Note: the PDK is modified. The flow below ran on ASAP7 with modified .lib files, in which the cells' delays, pin capacitances and power were randomly rescaled. The results are therefore not those of the original ASAP7. The other PDK files (.lef, .gds, wire RC) are unchanged.

File: src/rtl/mul_arbiter.sv
// mul_arbiter: shares one 32x32 Wallace-tree multiplier between two requesters.
//   clk, rst                 : clock, asynchronous active-high reset
//   req{0,1}_valid/_a/_b     : operand pair offered by each requester
//   req{0,1}_ready           : combinational grant; handshake completes on valid && ready
//   res_valid/res_tag/res_prod/res_ready : result register and its consumer handshake
//   busy                     : high whenever the FSM is not IDLE
// MUL_CYCLES (1..15) is the number of edges operands sit on the multiplier before capture.

// Pure combinational 32x32 unsigned multiplier, partial products reduced by a
// Wallace tree of 3:2 carry-save layers down to two rows, then one final adder.
module wallace_mul32 (
    input  logic [31:0] a,
    input  logic [31:0] b,
    output logic [63:0] p
);
    localparam int unsigned ROWS = 32;

    function automatic logic [63:0] wallace(input logic [31:0] x, input logic [31:0] y);
        logic [63:0] cur [ROWS];
        logic [63:0] nxt [ROWS];
        int n;
        int m;
        int base;
        for (int i = 0; i < 32; i++) begin
            cur[i] = y[i] ? (64'(x) << i) : 64'd0;
        end
        n = 32;
        // 32->22->15->10->7->5->4->3->2 rows takes eight layers
        for (int l = 0; l < 8; l++) begin
            m = 0;
            for (int i = 0; i < 32; i++) begin
                nxt[i] = 64'd0;
            end
            for (int g = 0; g < 11; g++) begin
                if (3 * g + 2 < n) begin
                    nxt[m]     = cur[3*g] ^ cur[3*g+1] ^ cur[3*g+2];
                    nxt[m + 1] = ((cur[3*g] & cur[3*g+1]) | (cur[3*g] & cur[3*g+2])
                                 | (cur[3*g+1] & cur[3*g+2])) << 1;
                    m = m + 2;
                end
            end
            // rows that did not fill a group of three pass through unchanged
            base = 3 * (n / 3);
            for (int i = 0; i < 32; i++) begin
                if (i >= base && i < n) begin
                    nxt[m] = cur[i];
                    m = m + 1;
                end
            end
            cur = nxt;
            n   = m;
        end
        return cur[0] + cur[1];
    endfunction

    assign p = wallace(a, b);
endmodule

module mul_arbiter #(
    parameter int unsigned MUL_CYCLES = 2
) (
    input  logic        clk,
    input  logic        rst,
    input  logic        req0_valid,
    input  logic [31:0] req0_a,
    input  logic [31:0] req0_b,
    output logic        req0_ready,
    input  logic        req1_valid,
    input  logic [31:0] req1_a,
    input  logic [31:0] req1_b,
    output logic        req1_ready,
    output logic        res_valid,
    output logic        res_tag,
    output logic [63:0] res_prod,
    input  logic        res_ready,
    output logic        busy
);
    localparam int unsigned CNT_W = 4;

    typedef enum logic [1:0] {
        IDLE = 2'b00,
        CALC = 2'b01,
        DONE = 2'b10
    } state_t;

    state_t            state, state_d;
    logic [CNT_W-1:0]  cnt;
    logic              ptr;
    logic [31:0]       op_a, op_b;
    logic              op_tag;
    logic [63:0]       mul_p;
    logic              grant0_c, grant1_c;
    logic              accept0_c, accept1_c, dec_c, capture_c, retire_c;

    // Lone requester always wins; on contention the pointer picks (0 -> req0)
    assign grant0_c = req0_valid && (!req1_valid || !ptr);
    assign grant1_c = req1_valid && (!req0_valid ||  ptr);

    // Multiplier sees only the operand registers
    wallace_mul32 u_mul (
        .a (op_a),
        .b (op_b),
        .p (mul_p)
    );

    // State register
    always_ff @(posedge clk or posedge rst) begin
        if (rst) state <= IDLE;
        else     state <= state_d;
    end

    // Next state and control strobes
    always_comb begin
        state_d    = state;
        req0_ready = 1'b0;
        req1_ready = 1'b0;
        accept0_c  = 1'b0;
        accept1_c  = 1'b0;
        dec_c      = 1'b0;
        capture_c  = 1'b0;
        retire_c   = 1'b0;
        case (state)
            IDLE: begin
                // readys are forced low while reset is held
                req0_ready = grant0_c && !rst;
                req1_ready = grant1_c && !rst;
                accept0_c  = req0_valid && req0_ready;
                accept1_c  = req1_valid && req1_ready;
                if (accept0_c || accept1_c) state_d = CALC;
            end
            CALC: begin
                if (cnt == '0) begin
                    capture_c = 1'b1;
                    state_d   = DONE;
                end else begin
                    dec_c = 1'b1;
                end
            end
            DONE: begin
                if (res_ready) begin
                    retire_c = 1'b1;
                    state_d  = IDLE;
                end
            end
            default: state_d = IDLE;
        endcase
    end

    // Operand, counter, pointer and result registers
    always_ff @(posedge clk or posedge rst) begin
        if (rst) begin
            op_a      <= '0;
            op_b      <= '0;
            op_tag    <= 1'b0;
            cnt       <= '0;
            ptr       <= 1'b0;
            res_valid <= 1'b0;
            res_tag   <= 1'b0;
            res_prod  <= '0;
        end else begin
            if (accept0_c) begin
                op_a   <= req0_a;
                op_b   <= req0_b;
                op_tag <= 1'b0;
                cnt    <= CNT_W'(MUL_CYCLES - 1);
            end else if (accept1_c) begin
                op_a   <= req1_a;
                op_b   <= req1_b;
                op_tag <= 1'b1;
                cnt    <= CNT_W'(MUL_CYCLES - 1);
            end
            if (dec_c) cnt <= cnt - CNT_W'(1);
            if (capture_c) begin
                res_prod  <= mul_p;
                res_tag   <= op_tag;
                res_valid <= 1'b1;
            end
            if (retire_c) begin
                res_valid <= 1'b0;
                ptr       <= ~res_tag;
            end
        end
    end

    assign busy = (state != IDLE);
endmodule

File: config.mk
export PLATFORM = asap7
export DESIGN_NAME = mul_arbiter
export DESIGN_NICKNAME = d
export VERILOG_FILES = /design/src/rtl/mul_arbiter.sv
export SDC_FILE = /design/constraint.sdc
export NUM_CORES = 2
export LEC_CHECK = 0
export ABC_CLOCK_PERIOD_IN_PS = 4870
export CELL_PAD_IN_SITES_DETAIL_PLACEMENT = 1
export CELL_PAD_IN_SITES_GLOBAL_PLACEMENT = 2
export CORE_ASPECT_RATIO = 0.9
export CORE_MARGIN = 2
export CORE_UTILIZATION = 30
export CORNER = TC
export CTS_CLUSTER_SIZE = 10
export DETAILED_ROUTE_END_ITERATION = 10
export DONT_BUFFER_PORTS = 1
export GPL_TIMING_DRIVEN = 1
export PLACE_DENSITY_LB_ADDON = 0.1
export SKIP_CTS_REPAIR_TIMING = 1
export SYNTH_ARGS = -nofsm -noshare
export SYNTH_HDL_FRONTEND = slang
export SYNTH_HIERARCHICAL = 1
export SYNTH_MINIMUM_KEEP_SIZE = 0
export SYNTH_SLANG_ARGS = --single-unit
export TC_NLDM_LIB_FILES = /design/modified/asap7sc7p5t_AO_RVT_TT_nldm_211120.lib /design/modified/asap7sc7p5t_INVBUF_RVT_TT_nldm_220122.lib /design/modified/asap7sc7p5t_OA_RVT_TT_nldm_211120.lib /design/modified/asap7sc7p5t_SIMPLE_RVT_TT_nldm_211120.lib /design/modified/asap7sc7p5t_SEQ_RVT_TT_nldm_220123.lib
File: constraint.sdc
# times in ps, capacitances in fF
create_clock -name clk -period 4870 [get_ports clk]
set_input_delay 730.5 -clock clk [delete_from_list [all_inputs] [get_ports clk]]
set_output_delay 730.5 -clock clk [all_outputs]
set_load 2 [all_outputs]
File: asap7_excerpts/config.mk
# Some lines of asap7/config.mk
# The design's config.mk overrides what is set with ?=.
export DONT_USE_CELLS          = *x1p*_ASAP7* *xp*_ASAP7*
export DONT_USE_CELLS          += SDF* ICG*
export PLACE_DENSITY ?= 0.60
export MIN_ROUTING_LAYER       ?= M2
export MIN_CLK_ROUTING_LAYER   ?= M4
export MAX_ROUTING_LAYER       ?= M7
File: asap7_excerpts/tech.lef
# Some lines of asap7/lef/asap7_tech_1x_201209.lef
LAYER M2
  TYPE ROUTING ;
  DIRECTION HORIZONTAL ;
  WIDTH 0.018 ;
  PITCH 0.045 0.036 ;
END M2
LAYER M3
  TYPE ROUTING ;
  DIRECTION VERTICAL ;
  PITCH 0.036 ;
  WIDTH 0.018 ;
END M3
LAYER M4
  TYPE ROUTING ;
  DIRECTION HORIZONTAL ;
  PITCH 0.048 ;
  WIDTH 0.024 ;
END M4
LAYER M5
  TYPE ROUTING ;
  DIRECTION VERTICAL ;
  PITCH 0.048 ;
  WIDTH 0.024 ;
END M5
LAYER M6
  TYPE ROUTING ;
  DIRECTION HORIZONTAL ;
  PITCH 0.064 ;
  WIDTH 0.032 ;
END M6
LAYER M7
  TYPE ROUTING ;
  DIRECTION VERTICAL ;
  PITCH 0.064 ;
  WIDTH 0.032 ;
  TYPE ROUTING ;
  DIRECTION VERTICAL ;
END M7
# Some lines of asap7/lef/asap7sc7p5t_28_R_1x_220121a.lef
SITE asap7sc7p5t
  CLASS CORE ;
  SIZE 0.054 BY 0.270 ;
END asap7sc7p5t
File: asap7_excerpts/setRC.tcl
# Some lines of asap7/setRC.tcl
# Resistance in kohm and capacitance in fF, per um of wire. Final timing uses extracted values instead.
set_layer_rc -layer M2 -resistance 4.62311E-02 -capacitance 1.84542E-01
set_layer_rc -layer M3 -resistance 3.63251E-02 -capacitance 1.53955E-01
set_layer_rc -layer M4 -resistance 2.03083E-02 -capacitance 1.89434E-01
set_layer_rc -layer M5 -resistance 1.93005E-02 -capacitance 1.71593E-01
set_layer_rc -layer M6 -resistance 1.18619E-02 -capacitance 1.76146E-01
set_layer_rc -layer M7 -resistance 1.25311E-02 -capacitance 1.47030E-01
set_wire_rc -signal -resistance 3.23151E-02 -capacitance 1.73323E-01
set_wire_rc -clock -resistance 5.13971E-02 -capacitance 1.44549E-01
File: asap7_excerpts/modified/cells.lib
/* Modified .lib (not the original ASAP7 values) */
/* Excerpt of the modified library that the flow read. Cells: for some kinds of gate, the type with
   the most total area after synthesis. It also covers part of the worst setup path after synthesis.
   Delay tables are given for some arcs of that path, cut to the rows and columns near its slews and
   loads. The other tables are samples, cut to their first index points. All files have the units
   and conditions of the first. Everything else is left out. */
/* /design/modified/asap7sc7p5t_AO_RVT_TT_nldm_211120.lib (modified) */
library (asap7sc7p5t_AO_RVT_TT_nldm_211120) {
  delay_model : table_lookup;
  capacitive_load_unit (1,ff);
  leakage_power_unit : "1pW";
  time_unit : "1ps";
  voltage_unit : "1V";
  nom_voltage : 0.7;
  lu_table_template (delay_template_7x7_x1) {
    variable_1 : input_net_transition;
    variable_2 : total_output_net_capacitance;
  }
  cell (AOI22x1_ASAP7_75t_R) {
    area : 0.1458;
    leakage_power () {
      value : 176.342;
    }
    pin (Y) {
      direction : output;
      function : "(!A1 * !B1) + (!A1 * !B2) + (!A2 * !B1) + (!A2 * !B2)";
      timing () {
        related_pin : "A1";
        timing_sense : negative_unate;
        timing_type : combinational;
        cell_rise (delay_template_7x7_x1) {
          index_1 ("5, 10, 20");
          index_2 ("0.72, 1.44");
          values ( \
            "13.8178, 17.1615", \
            "15.6218, 18.8842", \
            "19.4504, 22.736" \
          );
        }
      }
    }
    pin (A1) {
      direction : input;
      capacitance : 1.10339;
    }
    pin (A2) {
      direction : input;
      capacitance : 1.24163;
    }
    pin (B1) {
      direction : input;
      capacitance : 1.00678;
    }
    pin (B2) {
      direction : input;
      capacitance : 1.15499;
    }
  }
}
/* /design/modified/asap7sc7p5t_INVBUF_RVT_TT_nldm_220122.lib (modified) */
library (asap7sc7p5t_INVBUF_RVT_TT_nldm_211120) {
  lu_table_template (delay_template_7x7_x1) {
    variable_1 : input_net_transition;
    variable_2 : total_output_net_capacitance;
  }
  cell (BUFx2_ASAP7_75t_R) {
    area : 0.0729;
    leakage_power () {
      value : 128.24;
    }
    pin (Y) {
      direction : output;
      function : "A";
      timing () {
        related_pin : "A";
        timing_sense : positive_unate;
        timing_type : combinational;
        cell_rise (delay_template_7x7_x1) {
          index_1 ("5, 10, 20");
          index_2 ("1.44, 2.88, 5.76");
          values ( \
            "18.1674, 21.7244, 28.134", \
            "20.0745, 23.5567, 30.0838", \
            "23.5402, 27.0459, 33.4272" \
          );
        }
      }
    }
    pin (A) {
      direction : input;
      capacitance : 0.577021;
    }
  }
  cell (INVx1_ASAP7_75t_R) {
    area : 0.04374;
    leakage_power () {
      value : 43.9966;
    }
    pin (Y) {
      direction : output;
      function : "!A";
      timing () {
        related_pin : "A";
        timing_sense : negative_unate;
        timing_type : combinational;
        cell_rise (delay_template_7x7_x1) {
          index_1 ("5, 10");
          index_2 ("23.04, 46.08");
          values ( \
            "136.923, 267.611", \
            "139.355, 270.037" \
          );
        }
      }
    }
    pin (A) {
      direction : input;
      capacitance : 0.638526;
    }
  }
}
/* /design/modified/asap7sc7p5t_OA_RVT_TT_nldm_211120.lib (modified) */
library (asap7sc7p5t_OA_RVT_TT_nldm_211120) {
  lu_table_template (delay_template_7x7_x1) {
    variable_1 : input_net_transition;
    variable_2 : total_output_net_capacitance;
  }
  cell (OA21x2_ASAP7_75t_R) {
    area : 0.10206;
    leakage_power () {
      value : 288.072;
    }
    pin (Y) {
      direction : output;
      function : "(A1 * B) + (A2 * B)";
      timing () {
        related_pin : "A1";
        timing_sense : positive_unate;
        timing_type : combinational;
        cell_rise (delay_template_7x7_x1) {
          index_1 ("5, 10, 20");
          index_2 ("1.44, 2.88");
          values ( \
            "35.7593, 42.0116", \
            "38.3377, 44.5857", \
            "43.9498, 50.1029" \
          );
        }
      }
    }
    pin (A1) {
      direction : input;
      capacitance : 0.504762;
    }
    pin (A2) {
      direction : input;
      capacitance : 0.532251;
    }
    pin (B) {
      direction : input;
      capacitance : 0.521115;
    }
  }
}
/* /design/modified/asap7sc7p5t_SIMPLE_RVT_TT_nldm_211120.lib (modified) */
library (asap7sc7p5t_SIMPLE_RVT_TT_nldm_211120) {
  lu_table_template (delay_template_7x7_x1) {
    variable_1 : input_net_transition;
    variable_2 : total_output_net_capacitance;
  }
  power_lut_template (power_template_7x7_x1) {
    variable_1 : input_transition_time;
    variable_2 : total_output_net_capacitance;
  }
  cell (AND2x2_ASAP7_75t_R) {
    area : 0.08748;
    leakage_power () {
      value : 205.207;
    }
    pin (Y) {
      direction : output;
      function : "(A * B)";
      internal_power () {
        related_pin : "B";
        rise_power (power_template_7x7_x1) {
          index_1 ("5, 10, 20");
          index_2 ("1.44, 2.88");
          values ( \
            "0.0980543, 0.102493", \
            "0.0961604, 0.100551", \
            "0.0927489, 0.0952969" \
          );
        }
      }
    }
    pin (A) {
      direction : input;
      capacitance : 0.517159;
    }
    pin (B) {
      direction : input;
      capacitance : 0.563165;
    }
  }
  cell (AND5x1_ASAP7_75t_R) {
    area : 0.11664;
    pin (Y) {
      direction : output;
      function : "(A * B * C * D * E)";
      timing () {
        related_pin : "D";
        timing_sense : positive_unate;
        timing_type : combinational;
        cell_rise (delay_template_7x7_x1) {
          index_1 ("80, 160, 320");
          index_2 ("5.76, 11.52, 23.04");
          values ( \
            "91.7035, 122.252, 181.196", \
            "101.239, 131.954, 191.457", \
            "114.334, 145.46, 205.204" \
          );
        }
      }
    }
    pin (A) {
      direction : input;
      capacitance : 0.551536;
    }
    pin (B) {
      direction : input;
      capacitance : 0.500398;
    }
    pin (C) {
      direction : input;
      capacitance : 0.499405;
    }
    pin (D) {
      direction : input;
      capacitance : 0.500945;
    }
    pin (E) {
      direction : input;
      capacitance : 0.540376;
    }
  }
  cell (FAx1_ASAP7_75t_R) {
    area : 0.20412;
    leakage_power () {
      value : 201.58;
    }
    pin (CON) {
      direction : output;
      function : "(!A * !B) + (!A * !CI) + (!B * !CI)";
      timing () {
        related_pin : "A";
        timing_sense : negative_unate;
        timing_type : combinational;
        cell_rise (delay_template_7x7_x1) {
          index_1 ("5, 10, 20");
          index_2 ("0.72, 1.44");
          values ( \
            "34.5842, 44.7293", \
            "37.4649, 47.7068", \
            "42.6196, 52.8487" \
          );
        }
      }
      internal_power () {
        related_pin : "CI";
        when : "(!A * B)";
        rise_power (power_template_7x7_x1) {
          index_1 ("5, 10");
          index_2 ("0.72, 1.44");
          values ( \
            "0.183273, 0.183985", \
            "0.181977, 0.182603" \
          );
        }
      }
    }
    pin (SN) {
      direction : output;
      function : "(A * B * !CI) + (A * !B * CI) + (!A * B * CI) + (!A * !B * !CI)";
    }
    pin (A) {
      direction : input;
      capacitance : 1.88177;
    }
    pin (B) {
      direction : input;
      capacitance : 2.05661;
    }
    pin (CI) {
      direction : input;
      capacitance : 1.53929;
    }
  }
  cell (NAND2x1_ASAP7_75t_R) {
    area : 0.08748;
    leakage_power () {
      value : 91.2355;
    }
    pin (Y) {
      direction : output;
      function : "(!A) + (!B)";
      timing () {
        related_pin : "A";
        timing_sense : negative_unate;
        timing_type : combinational;
        cell_rise (delay_template_7x7_x1) {
          index_1 ("5, 10");
          index_2 ("0.72, 1.44");
          values ( \
            "17.226, 22.1466", \
            "20.0735, 25.1556" \
          );
        }
      }
    }
    pin (A) {
      direction : input;
      capacitance : 0.881263;
    }
    pin (B) {
      direction : input;
      capacitance : 0.881395;
    }
  }
  cell (NOR2x1_ASAP7_75t_R) {
    area : 0.08748;
    leakage_power () {
      value : 75.4978;
    }
    pin (Y) {
      direction : output;
      function : "(!A * !B)";
      timing () {
        related_pin : "A";
        timing_sense : negative_unate;
        timing_type : combinational;
        cell_rise (delay_template_7x7_x1) {
          index_1 ("5, 10, 20");
          index_2 ("0.72, 1.44");
          values ( \
            "16.9979, 22.1364", \
            "19.7518, 24.9308", \
            "24.124, 29.8869" \
          );
        }
      }
    }
    pin (A) {
      direction : input;
      capacitance : 1.07146;
    }
    pin (B) {
      direction : input;
      capacitance : 1.08838;
    }
  }
  cell (OR2x2_ASAP7_75t_R) {
    area : 0.08748;
    leakage_power () {
      value : 198.246;
    }
    pin (Y) {
      direction : output;
      function : "(A) + (B)";
      timing () {
        related_pin : "A";
        timing_sense : positive_unate;
        timing_type : combinational;
        cell_rise (delay_template_7x7_x1) {
          index_1 ("5, 10, 20");
          index_2 ("1.44, 2.88, 5.76");
          values ( \
            "25.2316, 29.8324, 38.0627", \
            "27.6375, 32.26, 40.4941", \
            "32.2296, 36.7925, 45.0232" \
          );
        }
      }
    }
    pin (A) {
      direction : input;
      capacitance : 0.481381;
    }
    pin (B) {
      direction : input;
      capacitance : 0.494726;
    }
  }
  cell (TIEHIx1_ASAP7_75t_R) {
    area : 0.04374;
    leakage_power () {
      value : 0.78915;
    }
    pin (H) {
      direction : output;
      function : "1";
    }
  }
  cell (XNOR2x2_ASAP7_75t_R) {
    area : 0.16038;
    leakage_power () {
      value : 385.555;
    }
    pin (Y) {
      direction : output;
      function : "(A * B) + (!A * !B)";
      timing () {
        related_pin : "A";
        timing_sense : positive_unate;
        timing_type : combinational;
        when : "B";
        cell_rise (delay_template_7x7_x1) {
          index_1 ("5, 10, 20");
          index_2 ("1.44, 2.88, 5.76");
          values ( \
            "32.3989, 37.8667, 47.2567", \
            "34.1072, 39.5743, 48.9661", \
            "37.4333, 42.8823, 52.2392" \
          );
        }
      }
    }
    pin (A) {
      direction : input;
      capacitance : 0.87539;
    }
    pin (B) {
      direction : input;
      capacitance : 0.846313;
    }
  }
}
/* /design/modified/asap7sc7p5t_SEQ_RVT_TT_nldm_220123.lib (modified) */
library (asap7sc7p5t_SEQ_RVT_TT_nldm_220123) {
  lu_table_template (delay_template_7x7) {
    variable_1 : input_net_transition;
    variable_2 : total_output_net_capacitance;
  }
  power_lut_template (passive_power_template_7x1) {
    variable_1 : input_transition_time;
  }
  cell (DFFASRHQNx1_ASAP7_75t_R) {
    area : 0.37908;
    leakage_power () {
      value : 227.958;
    }
    pin (QN) {
      direction : output;
      function : "IQN";
      timing () {
        related_pin : "CLK";
        timing_sense : non_unate;
        timing_type : rising_edge;
        cell_rise (delay_template_7x7) {
          index_1 ("5, 10");
          index_2 ("0.72, 1.44, 2.88");
          values ( \
            "61.5432, 67.7671, 78.0019", \
            "63.6128, 69.8347, 80.0765" \
          );
        }
      }
    }
    pin (CLK) {
      direction : input;
      capacitance : 0.532334;
      internal_power () {
        when : "(!D * !RESETN * !SETN * !QN)";
        rise_power (passive_power_template_7x1) {
          index_1 ("5, 10, 20");
          values ( \
            "0.229632, 0.227133, 0.222936" \
          );
        }
      }
    }
    pin (D) {
      direction : input;
      capacitance : 0.645931;
    }
    pin (RESETN) {
      direction : input;
      capacitance : 0.850758;
    }
    pin (SETN) {
      direction : input;
      capacitance : 1.24137;
    }
    ff (IQN,IQNN) {
      clear : "!SETN";
      clocked_on : "CLK";
      next_state : "!D";
      preset : "!RESETN";
    }
  }
}
The following results are with the modified .lib, not the original.
# ---- Word-level counts from Yosys, hierarchy flattened
# Index checks and enable logic that the tools add are counted.
dict set report totals {
  reg_bits 138
  input_bits 133
  word_cells 304
}
dict set report op_classes {
  addsub 2
  eq_ne 5
  muxes 57
  bitwise_logic 211
  n_reduce_logical 20
}
# cell count
set op_table {}
lappend op_table {{bitwise AND 63 bit} 90}
lappend op_table {{OR 63 bit} 60}
lappend op_table {{XOR 64 bit} 48}
lappend op_table {{2-to-1 mux 32 bit} 5}
lappend op_table {{adder 64 bit} 1}
lappend op_table {{XOR 64 x 34 -> 64 bit} 1}
lappend op_table {{XOR 64 x 37 -> 64 bit} 1}
lappend op_table {{XOR 64 x 40 -> 64 bit} 1}
lappend op_table {{XOR 64 x 43 -> 64 bit} 1}
lappend op_table {{XOR 64 x 46 -> 64 bit} 1}
lappend op_table {{XOR 64 x 49 -> 64 bit} 1}
lappend op_table {{XOR 64 x 52 -> 64 bit} 1}
lappend op_table {{XOR 64 x 55 -> 64 bit} 1}
lappend op_table {{XOR 64 x 58 -> 64 bit} 1}
lappend op_table {{XOR 64 x 61 -> 64 bit} 1}
lappend op_table {{XOR 64 x 62 -> 64 bit} 1}
lappend op_table {{XOR 64 x 63 -> 64 bit} 1}
lappend op_table {{2-to-1 mux 63 bit} 1}
lappend op_table {{2-to-1 mux 62 bit} 1}
lappend op_table {{2-to-1 mux 61 bit} 1}
lappend op_table {{2-to-1 mux 60 bit} 1}
lappend op_table {{2-to-1 mux 59 bit} 1}
lappend op_table {{2-to-1 mux 58 bit} 1}
lappend op_table {{2-to-1 mux 57 bit} 1}
lappend op_table {{41 further kinds} 72}

# ---- Longest topological paths before layout
dict set report depth {
  word_depth 26
  mapped_depth 33
}

# ---- Modules after synthesis
# The synthesis kept the hierarchy.
# module n_inst cells_each area_per_inst_um2 seq_area_each_um2
set by_module_without_submodules {}
lappend by_module_without_submodules {wallace_mul32 1 3906 435.942 0.000}
lappend by_module_without_submodules {mul_arbiter 1 751 105.822 52.313}

# ---- Worst setup path after synthesis
# OpenSTA, ideal clock, no wires.
dict set report synth_path {
  path_kind {in2out}
  startpoint {input rst}
  endpoint {output req1_ready}
  arrival_time_ps 1602.3
  required_time_ps 4139.5
  slack_ps 2537.2
  cell_stages 2
  path_buffers 0
  cell_sequence {INVx1 AND5x1}
}
dict set report synth_via {
  elab_chain_cells 3
}
# element line_no
set synth_lines {}
lappend synth_lines {{start: declaration} 63} ;# input logic rst,
lappend synth_lines {{logical NOT 1 bit (no line)} n/a}
lappend synth_lines {{logical AND 1 bit} 126} ;# req1_ready = grant1_c && !rst;
lappend synth_lines {{2-to-1 mux 1 bit} 122} ;# case (state)
lappend synth_lines {{end: declaration} 71} ;# output logic req1_ready,
# No other way between the ends.

# ---- Worst setup path after layout
dict set report layout_path {
  startpoint {register op_b[29]}
  endpoint {register res_prod[56]}
}
dict set report layout_via {
  elab_chain_cells 23
  elab_cells_between_ends 52
}
# element line_no
set layout_lines {}
lappend layout_lines {{start: declaration} 89} ;# logic [31:0] op_a, op_b;
lappend layout_lines {{start signal: assignment} 163} ;# op_b <= req0_b;
lappend layout_lines {{start signal: assignment} 168} ;# op_b <= req1_b;
lappend layout_lines {{2-to-1 mux 61 bit (*)} 25} ;# cur[i] = y[i] ? (64'(x) << i) : 64'd0;
lappend layout_lines {{bitwise AND 63 bit} 37} ;# nxt[m + 1] = ((cur[3*g] & cur[3*g+1]) | (cur[3*g] & cur[3*g+2])
lappend layout_lines {{OR 63 bit} 37}
lappend layout_lines {{OR 63 bit} 38} ;# | (cur[3*g+1] & cur[3*g+2])) << 1;
lappend layout_lines {{bitwise AND 63 bit} 37}
lappend layout_lines {{OR 63 bit} 37}
lappend layout_lines {{OR 63 bit} 38}
lappend layout_lines {{XOR 64 bit} 36} ;# nxt[m] = cur[3*g] ^ cur[3*g+1] ^ cur[3*g+2];
lappend layout_lines {{[8 not listed]} n/a}
lappend layout_lines {{bitwise AND 63 bit} 37}
lappend layout_lines {{OR 63 bit} 37}
lappend layout_lines {{OR 63 bit} 38}
lappend layout_lines {{bitwise AND 63 bit} 37}
lappend layout_lines {{OR 63 bit} 37}
lappend layout_lines {{OR 63 bit} 38}
lappend layout_lines {{adder 64 bit (*)} 53} ;# return cur[0] + cur[1];
lappend layout_lines {{net mul_p[56]} 91} ;# logic [63:0] mul_p;
lappend layout_lines {{end signal: assignment} 174} ;# res_prod <= mul_p;
lappend layout_lines {{end: declaration} 74} ;# output logic [63:0] res_prod,
# The timed path passes the listed nets; every way through them passes the cells marked *.
# A chain may end at the register's enable or synchronous reset.

# ---- Cells and area after synthesis, for the excerpt's cell types
# cell count total_area_um2
set synth_cells_by_type {}
lappend synth_cells_by_type {FAx1 855 174.523}
lappend synth_cells_by_type {DFFASRHQNx1 138 52.313}
lappend synth_cells_by_type {AND2x2 586 51.263}
lappend synth_cells_by_type {NAND2x1 585 51.176}
lappend synth_cells_by_type {INVx1 1054 46.102}
lappend synth_cells_by_type {XNOR2x2 197 31.595}
lappend synth_cells_by_type {BUFx2 257 18.735}
lappend synth_cells_by_type {OA21x2 105 10.716}
lappend synth_cells_by_type {AOI22x1 64 9.331}
lappend synth_cells_by_type {OR2x2 106 9.273}
lappend synth_cells_by_type {NOR2x1 40 3.499}
lappend synth_cells_by_type {AND5x1 4 0.467}
lappend synth_cells_by_type {TIEHIx1 1 0.044}
lappend synth_cells_by_type {{types not in the excerpt (35)} 665 82.727}
lappend synth_cells_by_type {{all cells} 4657 541.764}

# ---- Worst setup path after synthesis, arc by arc
# OpenSTA, ideal clock, no wires.
dict set report synth_path_start {
  path_kind {in2out}
  port_arrival_ps 730.5
}
# cell pins edges input_transition_ps load_fF cell_delay_ps
set synth_path_arcs {}
lappend synth_path_arcs {INVx1 A->Y fall->rise 0.0 117.91 672.6}
lappend synth_path_arcs {AND5x1 D->Y rise->rise 1478.5 4.08 199.2}
dict set report synth_path_end {
  arrival_time_ps 1602.3
  required_time_ps 4139.5
  slack_ps 2537.2
}

The following results are with the modified .lib, not the original.
==> impl_metrics.py <==
metrics = {
    "route": {
        "routed_wl_um": 16500,
        "dr.pass1.iters": 4,
        "num_vias": 36700,
        "drtIter0Drc": 914,
        "drcViolationCount": 0,
        "wl_per_cell_um": 3.29,
        "antenna_left": 0,
        "viasPerCell": 7.32,
    },
    "grt": {
        "overflow": 0,
        "grt_start_max_net_pins": 78,
        "grt_pass1_vias": 34600,
        "grt_pass1_wl_um": 24000,
        "track_usage": 0.0931,
    },
    "floorplan": {
        "core_um2": 1790,
        "fp-row-count": 148,
        "io_pins": 202,
        "die_h_um": 44.3,
        "die_w_um": 48.8,
        "initial_core_util": 0.303,
        "die-area_um2": 2160,
    },
    "setup_path": {
        "worstPathArrival_ps": 2490,
        "critPathCaptureType": "register",
        "cp_common_cell": "FAx1",
        "cp_max_fo": 35,
        "path_buf_inv": 4,
        "regToRegEndpoint": "res_prod[56]$_DFFE_PP0P_",
        "crit_chain": "INVx2 > BUFx3 > NAND2x1 > FAx1 > FAx1 > INVx1 > FAx1 > FAx1 > FAx1 > FAx1 > INVx1 > FAx1 > FAx1 > MAJx2 > MAJx2 > MAJx2 > OA211x2 > OA21x2 > OA21x2 > OA21x2 > XNOR2x1 > OR2x2 > OA21x2",
        "path_class": "reg -> reg",
        "r2r-start": "op_b[29]$_DFFE_PP0P_",
        "ff2ff_path_depth": 23,
        "critPathRequiredTime_ps": 4926,
        "crit_path_max_incr_delay_ps": 237,
        "critPathTopFamily": "adder cells",
        "startpoint": "op_b[29]$_DFFE_PP0P_",
        "crit_end": "res_prod[56]$_DFFE_PP0P_",
        "crit_path_top_delay_cell": "FAx1",
        "start_kind": "register",
        "path_depth": 23,
        "regToRegSetupSlack_ps": 2436,
    },
    "place": {
        "placed_area_um2": 547,
        "hpwl_um": 13300,
        "gp_congestion": 0.580,
        "place.port_buffers": 0,
    },
    "synth": {
        "syn_inst": 4657,
        "synth_cell_types": 48,
        "synth_xor_area_frac": 0.102,
        "synth-seq-cells": 138,
        "syn_area_um2": 542,
        "synth_area_leaders": "FAx1 32%, DFFASRHQNx1 9.7%, AND2x2 9.5%",
        "synth_comb_area_leader": "adder cells",
        "yosys-top-cells-count": "1054 x INVx1, 855 x FAx1, 586 x AND2x2",
        "synth-main-ff-cell": "DFFASRHQNx1",
        "synth.largest_area_cell": "FAx1",
        "yosysSeqAreaShare": 0.0966,
        "ys_warn_count": 33,
        "syn_avg_cell_area_um2": 0.116,
        "synth_top_area_frac": 0.322,
        "yosys.area_share.adder": 0.343,
        "synth_compound_area_frac": 0.0966,
        "synthSimpleGateAreaFrac": 0.239,
        "synth_most_common_cell": "INVx1",
        "synth-async-reset-ratio": 1.00,
    },
    "clock_tree": {
        "clock-sinks": 138,
        "tritoncts": "built",
        "clk_latency_ps": 87,
        "cts_max_level": 4,
        "clk_path_buf_depth": 2,
        "path_clk_slew_ps": 18,
        "numCtsBuffers": 17,
        "cts-root-buf": "BUFx16f",
    },
    "run_status": {
        "status": "completed",
    },
    "timing": {
        "finalCritPeriodShare": 0.500,
        "finalSetupViolations": 0,
        "hold_viol": 0,
        "slew_headroom": 0.0475,
        "rsz0062_at_grt": "no",
        "min_period_ps": 2434,
        "finClkSkew_ps": 10.4,
        "fin_setup_tns_ps": 0,
        "drv_slew": 0,
        "fmax_mhz": 411,
        "worstMarginPinSlew_ps": 305,
    },
    "layout": {
        "stdcell_area_um2": 557,
        "syn2layout_area_growth_pct": 2.83,
        "final_net_count": 5615,
        "finish.utilization": 0.312,
        "drive_above_1_share": 0.324,
        "n_antenna_cell": 0,
    },
    "flow_run": {
        "drv_cap": 0,
    },
    "worst_hold_path": {
        "min_from": "cnt[3]$_DFFE_PP0P_",
        "hp-class": "reg -> reg",
    },
}
-- worst min-delay path by stage --
stage	slack [ps]	end	cells past startpoint
finish	68	cnt[3]$_DFFE_PP0P_	1
global route	73	op_b[3]$_DFFE_PP0P_	1
CTS	69	cnt[3]$_DFFE_PP0P_	1
detailed placement	70	cnt[3]$_DFFE_PP0P_	1
global placement	70	op_b[3]$_DFFE_PP0P_	1
floorplan	66	cnt[3]$_DFFE_PP0P_	1
-- layout by cell type, fill, tap and decap left out, types with 88 or more instances in the layout --
cell,count
AND2x2,586
TIEHIx1,138
OA21x2,105
MAJx2,88
XNOR2x2,197
FAx1,855
OR2x2,106
NAND2x1,585
OAI21x1,91
XOR2x2,141
DFFASRHQNx1,138
INVx1,992
-- state kept, by name (all words and copies together), names as in the netlist --
register   count
res_valid      1
op_a          32
op_tag         1
res_tag        1
op_b          32
cnt            4
ptr            1
state          2
res_prod      64
-- layer usage --
metal | vias to the layer above | global-route usage | wire, um
M4 | 91 | 0.0323 | 1370
M6 | 0 | 0 | 0
M2 | 23300 | 0.268 | 8330
M3 | 1614 | 0.151 | 6690
M7 | - | 0 | 0
M5 | 0 | 0.00778 | 114
M1 | 11700 | - | -
-- kinds of logic after synthesis --
kind of cell	count (synthesis)
simple gates	1455
other cells	1
fa+ha+maj	943
compound gates	453
flops	138
xor+xnor	344
buf+inv	1323
-- metrics by stage --
step / hold slack, ps / setup WS (ps) / instances
after floorplan: 65.6 / 2537 / 4794
after global placement: 69.9 / 2461 / 4979
after detailed placement: 69.9 / 2445 / 4979
after CTS: 69.5 / 2445 / 5010
after global routing: 73.1 / 2332 / 5010
final: 68.1 / 2436 / 5010
-- final cells by class --
cell class | instances | area (um2)
clock inverter | 14 | 3.15
sequential | 138 | 52.3
timing repair buffer | 83 | 7.44
fill | 10200 | 1230
multi-input combinational | 3195 | 423
inverter | 1054 | 47.0
tie | 138 | 6.04
tap | 371 | 10.8
clock buffer | 17 | 7.32
Power is not shown: default switching activity piles up to over one toggle a cycle in this logic, so the estimate is an artifact.
